**src/rtl/fp_div_pkg.sv**
```systemverilog
// Shared types and constants for the single-precision divider issue path.
// State encoding and flag bit positions used by the controller and its users.
package fp_div_pkg;

    localparam int SP_W = 32;

    localparam int FLG_NAN  = 3;
    localparam int FLG_INF  = 2;
    localparam int FLG_ZERO = 1;
    localparam int FLG_SUB  = 0;

    typedef enum logic [1:0] {
        IDLE = 2'd0,
        WAIT = 2'd1,
        DONE = 2'd2
    } div_state_e;

endpackage

```
**src/rtl/fp_div_issue_ctrl.sv**
```systemverilog
// Launches operand pairs into the SP divider, holds them for the fixed latency,
// then captures quotient/flags into a back-pressured output register.
module fp_div_issue_ctrl
    import fp_div_pkg::*;
#(
    parameter int DIV_LATENCY = 38
) (
    input  logic            clk,
    input  logic            rst_n,
    input  logic            in_valid,
    output logic            in_ready,
    input  logic [SP_W-1:0] in_op1,
    input  logic [SP_W-1:0] in_op2,
    output logic [SP_W-1:0] div_op1,
    output logic [SP_W-1:0] div_op2,
    input  logic [SP_W-1:0] div_quotient,
    input  logic            div_nan,
    input  logic            div_inf,
    input  logic            div_zero,
    input  logic            div_subnormal,
    output logic            out_valid,
    input  logic            out_ready,
    output logic [SP_W-1:0] out_quotient,
    output logic [3:0]      out_flags,
    output logic [3:0]      sticky_flags,
    input  logic            sticky_clr,
    output logic            busy
);

    localparam int CNT_W = $clog2(DIV_LATENCY + 1);

    div_state_e      state_q, state_d;
    logic [CNT_W-1:0] cnt_q, cnt_d;
    logic [SP_W-1:0] op1_q, op1_d;
    logic [SP_W-1:0] op2_q, op2_d;
    logic [SP_W-1:0] quot_q, quot_d;
    logic [3:0]      flags_q, flags_d;
    logic [3:0]      sticky_q, sticky_d;
    logic            ovalid_q, ovalid_d;
    logic            capture;
    logic [3:0]      new_flags;

    always_comb begin
        new_flags          = '0;
        new_flags[FLG_NAN]  = div_nan;
        new_flags[FLG_INF]  = div_inf;
        new_flags[FLG_ZERO] = div_zero;
        new_flags[FLG_SUB]  = div_subnormal;
    end

    always_comb begin
        state_d  = state_q;
        cnt_d    = cnt_q;
        op1_d    = op1_q;
        op2_d    = op2_q;
        quot_d   = quot_q;
        flags_d  = flags_q;
        ovalid_d = ovalid_q;
        capture  = 1'b0;
        unique case (state_q)
            IDLE: begin
                if (in_valid) begin
                    op1_d   = in_op1;
                    op2_d   = in_op2;
                    cnt_d   = CNT_W'(DIV_LATENCY - 1);
                    state_d = WAIT;
                end
            end
            WAIT: begin
                if (cnt_q != '0) begin
                    cnt_d = cnt_q - CNT_W'(1);
                end else begin
                    capture  = 1'b1;
                    quot_d   = div_quotient;
                    flags_d  = new_flags;
                    ovalid_d = 1'b1;
                    state_d  = DONE;
                end
            end
            DONE: begin
                if (out_ready) begin
                    ovalid_d = 1'b0;
                    state_d  = IDLE;
                end
            end
            default: state_d = IDLE;
        endcase
    end

    // A capture coinciding with a clear must still leave its flags behind.
    always_comb begin
        sticky_d = sticky_q;
        if (capture) begin
            sticky_d = (sticky_clr ? 4'b0 : sticky_q) | new_flags;
        end else if (sticky_clr) begin
            sticky_d = 4'b0;
        end
    end

    always_ff @(posedge clk or negedge rst_n) begin
        if (!rst_n) begin
            state_q  <= IDLE;
            cnt_q    <= '0;
            op1_q    <= '0;
            op2_q    <= '0;
            quot_q   <= '0;
            flags_q  <= '0;
            sticky_q <= '0;
            ovalid_q <= 1'b0;
        end else begin
            state_q  <= state_d;
            cnt_q    <= cnt_d;
            op1_q    <= op1_d;
            op2_q    <= op2_d;
            quot_q   <= quot_d;
            flags_q  <= flags_d;
            sticky_q <= sticky_d;
            ovalid_q <= ovalid_d;
        end
    end

    assign in_ready     = (state_q == IDLE);
    assign busy         = !in_ready;
    assign div_op1      = op1_q;
    assign div_op2      = op2_q;
    assign out_valid    = ovalid_q;
    assign out_quotient = quot_q;
    assign out_flags    = flags_q;
    assign sticky_flags = sticky_q;

endmodule

```
**config.mk**
```make
export PLATFORM = asap7
export DESIGN_NAME = fp_div_issue_ctrl
export DESIGN_NICKNAME = d
export VERILOG_FILES = /design/src/rtl/fp_div_pkg.sv /design/src/rtl/fp_div_issue_ctrl.sv
export SDC_FILE = /design/constraint.sdc
export NUM_CORES = 1
export LEC_CHECK = 0
export BUFFER_PORTS_ARGS = -buffer_cell BUFx2_ASAP7_75t_R
export CAP_MARGIN = 20
export CELL_PAD_IN_SITES_DETAIL_PLACEMENT = 0
export CELL_PAD_IN_SITES_GLOBAL_PLACEMENT = 2
export CORE_ASPECT_RATIO = 2
export CORE_UTILIZATION = 32
export CORNER = TC
export CTS_CLUSTER_DIAMETER = 30
export DETAILED_ROUTE_END_ITERATION = 8
export GPL_TIMING_DRIVEN = 0
export HOLD_SLACK_MARGIN = 3.0
export PLACE_DENSITY = 0.85
export RECOVER_POWER = 25
export REMOVE_ABC_BUFFERS = 1
export SETUP_SLACK_MARGIN = 2.0
export SLEW_MARGIN = 10
export SYNTH_ARGS = -nofsm -noshare
export SYNTH_HDL_FRONTEND = slang
export SYNTH_SLANG_ARGS = --single-unit
export TNS_END_PERCENT = 1
```
**constraint.sdc**
```tcl
# times in ps, capacitances in fF
create_clock -name clk -period 275 [get_ports clk]
set_input_delay 13.75 -clock clk [delete_from_list [all_inputs] [get_ports clk]]
set_output_delay 13.75 -clock clk [all_outputs]
set_load 1 [all_outputs]
```
==> summary.txt, run 1 <==
Post-DP HPWL: 1.33 mm
Nets: 1255
Via count: 6733
Fmax: 3600 MHz
FF/Latch Area: 42.8 um^2
Syn avg cell area: 0.147 um^2
First-pass GRT wire length: 2.98 mm
Row count: 78
Pre-CTS setup slack: -49.3 ps
Post-route cell area: 126 um^2
Hold Crit Class: in2reg
Antenna viol nets, final: 0
PwrDens: 18800 nW/um^2
Clock root cell: BUFx4
Setup WS post-layout: -2.77 ps
Buffers on Ports: 211
Vias in the first global route: 6129
Post-CTS setup buffer count: 0
Asr flop ratio synth: 1.00
DRT iter0 DRCs: 65
GRT Total Usage: 0.0811
Drt wl/cell: 1.55 um
Initial Utilization: 0.324
Total CTS buffers: 17
Crit-path cells: AND3x2 > BUFx6f > BUFx6f > AND2x2 > AO21x1
Mapped Area: 72.3 um^2
GRT Residual Overflow: 0
Unique masters post-synth: 25
Multi-input logic area: 22.8 um^2
Count leader, synth: INVx1
Area growth from synthesis to layout: 74.7%
RSZ-0062 raised after global routing: yes
Critical path class: reg2reg
Final WL: 2.04 mm
Pins Over Slew Limit: 0
Worst path most repeated cell: BUFx6f
Die X: 12.6 um
Cells after Synth: 492
I/O pin cnt: 212
Crit-path max cell delay: 92 ps
Largest net degree at the start of global routing: 47
Top post-synthesis cells by area: DFFASRHQNx1 (59%), AND2x2 (12%), AO21x1 (8.1%)
Worst rel slew slack: 0.323
Leak pwr: 100 nW
Diodes inserted: 0
Crit start category: register
Total core area: 223 um^2
Post-synth top cells: INVx1 (115), DFFASRHQNx1 (113), AND2x2 (98)
Setup Skew: 4.64 ps
Clock Tree Buf Depth: 2
Violated checks: negative setup slack
Worst-Margin Slew: 217 ps
Fillers: 1149
CP Data Arrival Time: 342 ps
Tcrit/Tclk final: 1.01
Pwr Total: 2.38 mW
CTS H-Tree Depth: 4
Residual DRC: 0
Critical-path maximum fanout: 17
Die height: 23.3 um
Clk sinks: 113
Via/cell ratio: 5.10
Required time of the critical path: 339 ps
Cell Area, Placed: 97.0 um^2
CTS tree: done
Synth warn: 1
Final min period: 278 ps
Crit end category: register
Max IR drop VDD: 8.39 mV
Top cell type's share of synthesized area: 0.593
Hold Fails Final Rpt: 0
Worst-Skew Late Latency: 83 ps
Drt first pass iters: 4
Clock slew at reported path FFs: 14 ps
Largest area contributor in the netlist: DFFASRHQNx1
Layout cell share with drive strength beyond 1: 0.622
Status: finished with violations
Sequential area share after synthesis: 0.593
Max-cap viol count: 0
Setup violators final: 27
Crit-path slowest cell: DFFASRHQNx1
Die footprint: 294 um^2
Routability Congestion: 0.537
Register bit total from synthesis: 113
Commonest register cell after synthesis: DFFASRHQNx1
==> path summary, 6_finish.rpt <==
kind                                          startpoint                           end  slack (ps)  depth (start not counted)
min in group asynchronous                          rst_n  out_quotient[28]$_DFFE_PN0P_          19                          5
worst max-delay path              state_q[1]$_DFFE_PN0P_       div_op2[12]$_DFFE_PN0P_          -3                          5
max in group asynchronous                          rst_n       div_op2[17]$_DFFE_PN0P_         105                          7
worst min register to register  out_flags[1]$_DFFE_PN0P_      out_flags[1]$_DFFE_PN0P_          56                          1
worst max register to register    state_q[1]$_DFFE_PN0P_       div_op2[12]$_DFFE_PN0P_          -3                          5
worst min-delay path                             div_nan     sticky_flags[3]$_DFF_PN0_           9                          6
==> power breakdown <==
part / internal, mW / leakage [nW] / switching, mW
logic: 0.522 / 73.9 / 0.425
clock network: 0.361 / 7.55 / 0.207
registers: 0.771 / 19.0 / 0.0915
==> registers in the layout, indices dropped and copies added (netlist names) <==
name,flops
div_op1,32
div_op2,32
out_quotient,32
cnt_q,6
out_flags,4
sticky_flags,4
state_q,2
out_valid,1
==> per-stage QoR <==
stage / hold WS [ps] / setup TNS [ps] / cells / utilization
2_1_floorplan: -7.41 / -4185 / 581 / -
3_5_place_dp: 32.4 / -1850 / 958 / 0.435
5_1_grt: 4.48 / -333 / 1319 / 0.566
3_3_place_gp: 36.4 / -10927 / 948 / 0.426
6_report: 9.50 / -32.3 / 1319 / 0.566
4_1_cts: -35.9 / -92.0 / 1191 / 0.526
==> routing by layer <==
metal / GRT usage / vias to the layer above / wire length, um
M1: - / 2695 / -
M2: 0.146 / 3563 / 681
M3: 0.177 / 352 / 1100
M4: 0.0347 / 123 / 150
M5: 0.0378 / 0 / 109
M6: 0 / 0 / 0
M7: 0 / - / 0
==> layout by cell type, fill, tap and decap left out, types with 3 or more instances in the layout <==
| master | instances |
|---|---|
| AND2x2 | 98 |
| AND4x1 | 3 |
| AND4x2 | 3 |
| AO21x1 | 67 |
| AO21x2 | 32 |
| BUFx10 | 22 |
| BUFx2 | 541 |
| BUFx6f | 7 |
| DFFASRHQNx1 | 113 |
| INVx1 | 115 |
| INVx3 | 3 |
| INVx4 | 3 |
| NAND2x1 | 9 |
| OAI21x1 | 9 |
| TIEHIx1 | 113 |
==> cells by family after synthesis <==
logic type,share of synthesized area
buf+inv,0.0984
compound gates,0.153
simple gates,0.155
other cells,0.000605
flops,0.593
==> critical path, delay by kind of cell (launching register included) <==
family	cells	cell delay, ps
flip-flops	1	92
AND/OR/NAND/NOR	2	86
buffers and inverters	2	57
AO/OA/AOI/OAI	1	15
==> cell type report <==
| type | instances | share of cell area |
|---|---|---|
| clock buffer | 26 | 0.0379 |
| multi-input combinational | 242 | 0.180 |
| timing repair buffer | 548 | 0.324 |
| inverter | 115 | 0.0398 |
| tie | 113 | 0.0391 |
| sequential | 113 | 0.339 |
| tap | 156 | 0.0360 |
| clock inverter | 6 | 0.00381 |
==> repair_timing <==
item | in CTS | in global routing
hold endpoints to repair | 183 | 92
hold buffers | 200 | 127
endpoints found under the setup margin | 71 | 55
pin swaps | 31 | 1
gates resized for setup | 6 | 1
cloned | 1 | 1
Note: power is estimated with default switching activity, not from simulation.
==> run 2, diff against run 1 <==
--- a/config.mk
+++ b/config.mk
@@ -8,15 +8,15 @@
 export BUFFER_PORTS_ARGS = -buffer_cell BUFx2_ASAP7_75t_R
 export CAP_MARGIN = 20
 export CELL_PAD_IN_SITES_DETAIL_PLACEMENT = 0
-export CELL_PAD_IN_SITES_GLOBAL_PLACEMENT = 2
+export CELL_PAD_IN_SITES_GLOBAL_PLACEMENT = 1
 export CORE_ASPECT_RATIO = 2
-export CORE_UTILIZATION = 32
+export CORE_UTILIZATION = 39
 export CORNER = TC
 export CTS_CLUSTER_DIAMETER = 30
 export DETAILED_ROUTE_END_ITERATION = 8
 export GPL_TIMING_DRIVEN = 0
 export HOLD_SLACK_MARGIN = 3.0
-export PLACE_DENSITY = 0.85
+export PLACE_DENSITY = 0.84
 export RECOVER_POWER = 25
 export REMOVE_ABC_BUFFERS = 1
 export SETUP_SLACK_MARGIN = 2.0
==> summary.txt, run 2 (synthesized netlist as in run 1, its figures left out) <==
Status: finished clean
Total core area: 183 um^2
Leak pwr: 101 nW
M4 routed WL: 255 um
Worst-Skew Late Latency: 83 ps
Crit start category: register
Die height: 21.3 um
Clk pwr share: 0.237
Antenna viol nets, final: 0
Clock root cell: BUFx4
Int Pwr: 1.65 mW
CP Data Arrival Time: 334 ps
Critical-path maximum fanout: 20
Hold Crit Class: in2reg
Max IR drop VDD: 5.95 mV
Pins Over Slew Limit: 0
CTS tree: done
Area growth from synthesis to layout: 73.6%
Residual DRC: 0
Tcrit/Tclk final: 0.988
Fmax: 3680 MHz
Drt first pass iters: 4
RSZ-0062 raised after global routing: yes
Final WL: 2.02 mm
DRT M2 WL: 699 um
Worst rel slew slack: 0.260
Nets: 1251
Clk sinks: 113
GRT Residual Overflow: 0
GRT Total Usage: 0.0925
Buffers on Ports: 211
Routability Congestion: 0.525
Drt wl/cell: 1.55 um
Setup violators final: 0
Setup Skew: 4.80 ps
Row count: 71
Diodes inserted: 0
Hold Fails Final Rpt: 0
Clock slew at reported path FFs: 13 ps
Worst-Margin Slew: 237 ps
Vias in the first global route: 6156
Switching share of power: 0.305
Setup TNS: 0 ps
Combinational share of power: 0.400
Layout cell share with drive strength beyond 1: 0.620
Critical path class: reg2reg
Commonest non-fill, non-tap cell in the layout: BUFx2
Die footprint: 247 um^2
Net Switching: 0.725 mW
Wire length on M3: 969 um
Max-cap viol count: 0
CTS H-Tree Depth: 4
Via count: 6901
First-pass GRT wire length: 2.93 mm
Final min period: 272 ps
Die X: 11.6 um
Reg2reg setup slack: 3 ps
Sequential power share: 0.363
Post-DP HPWL: 1.18 mm
Via/cell ratio: 5.30
Required time of the critical path: 337 ps
Total CTS buffers: 17
Largest net degree at the start of global routing: 53
Crit end category: register
Initial Utilization: 0.394
Fillers: 871
Clock Tree Buf Depth: 2
Final design utilization: 0.685
PwrDens: 19000 nW/um^2
I/O pin cnt: 212
Commonest non-fill, non-tap cells in the layout: BUFx2 (538), INVx1 (114), DFFASRHQNx1 (113), TIEHIx1 (113), AND2x2 (98)
Pwr Total: 2.38 mW
DRT iter0 DRCs: 82
-- run 2: layout make-up --
type,instances,area (um^2),area share
tap,142,4.14,0.0330
timing repair buffer,545,40.5,0.323
clock buffer,26,4.78,0.0381
multi-input combinational,241,22.7,0.181
inverter,115,5.04,0.0402
clock inverter,6,0.481,0.00383
tie,113,4.94,0.0394
sequential,113,42.8,0.341
-- run 2: path summary, 6_finish.rpt --
kind	start	cells after the start	end
worst max-delay path	cnt_q[0]$_DFFE_PN0P_	4	out_quotient[23]$_DFFE_PN0P_
worst min-delay path	in_valid	5	state_q[0]$_DFFE_PN0P_
worst max register to register	cnt_q[0]$_DFFE_PN0P_	4	out_quotient[23]$_DFFE_PN0P_
worst min register to register	sticky_flags[2]$_DFF_PN0_	1	sticky_flags[2]$_DFF_PN0_
max in group asynchronous	rst_n	7	out_quotient[15]$_DFFE_PN0P_
min in group asynchronous	rst_n	5	div_op1[15]$_DFFE_PN0P_
-- run 2: power groups by stage --
stage | Clock [mW] | Sequential, mW | Combinational, mW
finish | 0.563 | 0.862 | 0.952
global route | 0.587 | 0.873 | 1.00
CTS | 0.572 | 0.861 | 0.909
detailed placement | 0 | 0.868 | 0.836
global placement | 0 | 0.867 | 0.824
floorplan | 0 | 0.858 | 0.508
-- run 2: through the flow --
| step | area, um^2 | cells | hold slack (ps) | setup WS (ps) |
|---|---|---|---|---|
| finish | 125 | 1301 | 10.2 | 3.18 |
| detailed placement | 96.4 | 943 | 30.6 | -37.9 |
| floorplan | 75.1 | 581 | -7.41 | -71.2 |
| CTS | 116 | 1172 | -33.3 | 1.25 |
| global route | 125 | 1301 | 6.22 | -4.72 |
| global placement | 94.6 | 934 | 38.9 | -139 |
-- run 2: worst max-delay path: stages (launching register included) --
cell and delay, ps:
DFFASRHQNx1 87, AND3x4 40, AND4x2 75, AND2x2 31
AO21x2 16
-- run 2: routing by layer --
metal / up-vias / share of wire / global-route usage
M1: 2684 / - / -
M2: 3605 / 0.35 / 0.204
M3: 504 / 0.48 / 0.174
M4: 108 / 0.13 / 0.0424
M5: 0 / 0.045 / 0.0387
M6: 0 / 0 / 0
M7: - / 0 / 0
-- run 2: repair_timing --
action                                  CTS  global route
setup buffers                             0             1
gates cloned                              1             0
gates resized for setup                   5             2
endpoints found under the setup margin   58            78
hold buffers                            196           128
endpoints found under the hold margin   188            73
pin swaps                                 6            23
==> run 3, diff against run 2 <==
--- a/config.mk
+++ b/config.mk
@@ -5,18 +5,19 @@
 export SDC_FILE = /design/constraint.sdc
 export NUM_CORES = 1
 export LEC_CHECK = 0
+export ABC_AREA = 1
 export BUFFER_PORTS_ARGS = -buffer_cell BUFx2_ASAP7_75t_R
-export CAP_MARGIN = 20
+export CAP_MARGIN = 10
 export CELL_PAD_IN_SITES_DETAIL_PLACEMENT = 0
 export CELL_PAD_IN_SITES_GLOBAL_PLACEMENT = 1
 export CORE_ASPECT_RATIO = 2
-export CORE_UTILIZATION = 39
+export CORE_UTILIZATION = 40
 export CORNER = TC
 export CTS_CLUSTER_DIAMETER = 30
 export DETAILED_ROUTE_END_ITERATION = 8
 export GPL_TIMING_DRIVEN = 0
 export HOLD_SLACK_MARGIN = 3.0
-export PLACE_DENSITY = 0.84
+export PLACE_DENSITY = 0.85
 export RECOVER_POWER = 25
 export REMOVE_ABC_BUFFERS = 1
 export SETUP_SLACK_MARGIN = 2.0
==> summary.txt, run 3 <==
Setup Skew: 5.74 ps
Post-DP HPWL: 1.30 mm
Hold Crit Class: in2reg
GRT Total Usage: 0.0951
Total CTS buffers: 17
Die footprint: 249 um^2
I/O pin cnt: 212
PwrDens: 21400 nW/um^2
Die X: 11.7 um
Layout cell share with drive strength beyond 1: 0.558
Area growth from synthesis to layout: 83.8%
Hold Fails Final Rpt: 0
Commonest register cell after synthesis: DFFASRHQNx1
RSZ-0062 raised after global routing: yes
Sequential area share after synthesis: 0.573
Hold_ws: 8.82 ps
Count leader, synth: INVx1
CTS H-Tree Depth: 4
Cells after Synth: 500
Setup violators final: 3
Asr flop ratio synth: 1.00
Crit end category: register
Via count: 7488
Clk sinks: 113
Synth warn: 1
Worst-Skew Late Latency: 84 ps
Status: finished with violations
Tcrit/Tclk final: 1.01
Pins Over Slew Limit: 0
Clock slew at reported path FFs: 13 ps
Final design utilization: 0.746
Total core area: 184 um^2
DRT iter0 DRCs: 88
Unique masters post-synth: 19
Setup WS post-layout: -3.47 ps
Post-synth top cells: INVx1 (118), DFFASRHQNx1 (113), NOR2x1 (69)
GRT Residual Overflow: 0
Row count: 71
Commonest non-fill, non-tap cell in the layout: BUFx2
Required time of the critical path: 338 ps
Routability Congestion: 0.544
Top post-synthesis cells by area: DFFASRHQNx1 (57%), NOR2x1 (8.1%), AO21x1 (7.8%)
R2R cell count: 8
Via/cell ratio: 5.27
First-pass GRT wire length: 2.99 mm
Residual DRC: 0
Top cell type's share of synthesized area: 0.573
FF/Latch Area: 42.8 um^2
Nets: 1373
Diodes inserted: 0
Worst rel slew slack: 0.427
Final WL: 2.32 mm
Final min period: 278 ps
Buffers on Ports: 211
Worst hold stages: 6
Worst-Margin Slew: 183 ps
Largest net degree at the start of global routing: 49
Initial Utilization: 0.406
Fillers: 793
Drt wl/cell: 1.63 um
Clock root cell: BUFx4
CTS tree: done
Die height: 21.3 um
Clock Tree Buf Depth: 2
Largest area contributor in the netlist: DFFASRHQNx1
Max IR drop VDD: 6.78 mV
CP Data Arrival Time: 342 ps
Max-cap viol count: 0
Syn avg cell area: 0.149 um^2
Vias in the first global route: 6308
Antenna viol nets, final: 0
Multi-input logic area: 24.4 um^2
Violated checks: negative setup slack
Leak pwr: 105 nW
Register bit total from synthesis: 113
Drt first pass iters: 4
Critical-path maximum fanout: 23
Commonest non-fill, non-tap cells in the layout: BUFx2 (626), INVx1 (117), DFFASRHQNx1 (113), TIEHIx1 (113), NOR2x1 (69)
Critical path class: reg2reg
Mapped Area: 74.7 um^2
Fmax: 3590 MHz
Crit start category: register
[run 3: cell count changes in the layout (fill, tap and decap cells not counted), sizes merged, moves of 2 or more]
cell | previous run | this run
OR2 | 2 | 0
INV | 121 | 119
NAND2 | 10 | 52
AOI21 | 0 | 7
BUF | 571 | 687
NAND3 | 2 | 0
AND4 | 5 | 0
OAI21 | 9 | 44
AND3 | 4 | 1
AND2 | 99 | 1
NOR2 | 2 | 71
OA211 | 2 | 0
AO21 | 99 | 67
[run 3: power breakdown]
group	switching, mW	total, mW	internal (mW)
combinational	0.599	1.34	0.741
sequential	0.188	1.01	0.821
clock	0.194	0.589	0.395
[run 3: final cells by class]
cell class,count,area share
multi-input combinational,246,0.178
clock buffer,28,0.0388
inverter,118,0.0377
tie,113,0.0360
sequential,113,0.312
clock inverter,1,0.000637
tap,142,0.0301
timing repair buffer,659,0.367
[run 3: path summary, 6_finish.rpt]
check / slack (ps) / from / endpoint
worst max-delay path: -3 / state_q[0]$_DFFE_PN0P_ / div_op1[31]$_DFFE_PN0P_
worst min register to register: 56 / out_quotient[3]$_DFFE_PN0P_ / out_quotient[3]$_DFFE_PN0P_
worst max register to register: -3 / state_q[0]$_DFFE_PN0P_ / div_op1[31]$_DFFE_PN0P_
worst min-delay path: 9 / out_ready / state_q[1]$_DFFE_PN0P_
min in group asynchronous: 18 / rst_n / out_quotient[8]$_DFFE_PN0P_
max in group asynchronous: 8 / rst_n / div_op2[28]$_DFFE_PN0P_
[run 3: per-stage QoR]
| stage | worst slack, ps | cells | total power, mW | setup TNS (ps) | cell area [um^2] |
|---|---|---|---|---|---|
| after floorplan | -432 | 590 | 1.64 | -29669 | 77.0 |
| after global placement | -546 | 943 | 2.00 | -38020 | 96.5 |
| after detailed placement | -128 | 959 | 2.02 | -3800 | 100 |
| after CTS | 3.00 | 1198 | 2.79 | 0 | 121 |
| after global routing | -10.8 | 1420 | 3.04 | -76.0 | 137 |
| final | -3.47 | 1420 | 2.94 | -5.02 | 137 |
[run 3: critical path: stages, from the launching register on]
cell and delay [ps]:
DFFASRHQNx1 63, AND3x4 35, BUFx12f 23, BUFx12f 25
BUFx12f 22, BUFx12f 21, BUFx12f 23, NOR2x1 12
AO21x1 20
[run 3: logic make-up (layout without fill, tap and decap cells)]
kind of cell,Yosys count,count (layout),share of synthesized area
other,1,113,0.000585
DFF,113,113,0.573
AOI/OAI and AO/OA,119,119,0.159
and+or+nand+nor,127,127,0.162
buffers and inverters,140,806,0.105
[run 3: layer usage]
metal	wire length, um	GRT usage	up-vias
M7	0	0	-
M6	0	0	0
M5	153	0.0517	0
M4	220	0.0432	149
M3	1280	0.206	510
M2	666	0.164	3917
M1	-	-	2912
[run 3: repair_timing]
item,CTS,global route
endpoints found under the hold margin,171,101
pin swaps,5,3
setup buffers,11,8
cloned,1,1
hold buffers,201,213
gates resized for setup,8,7
endpoints found under the setup margin,79,34
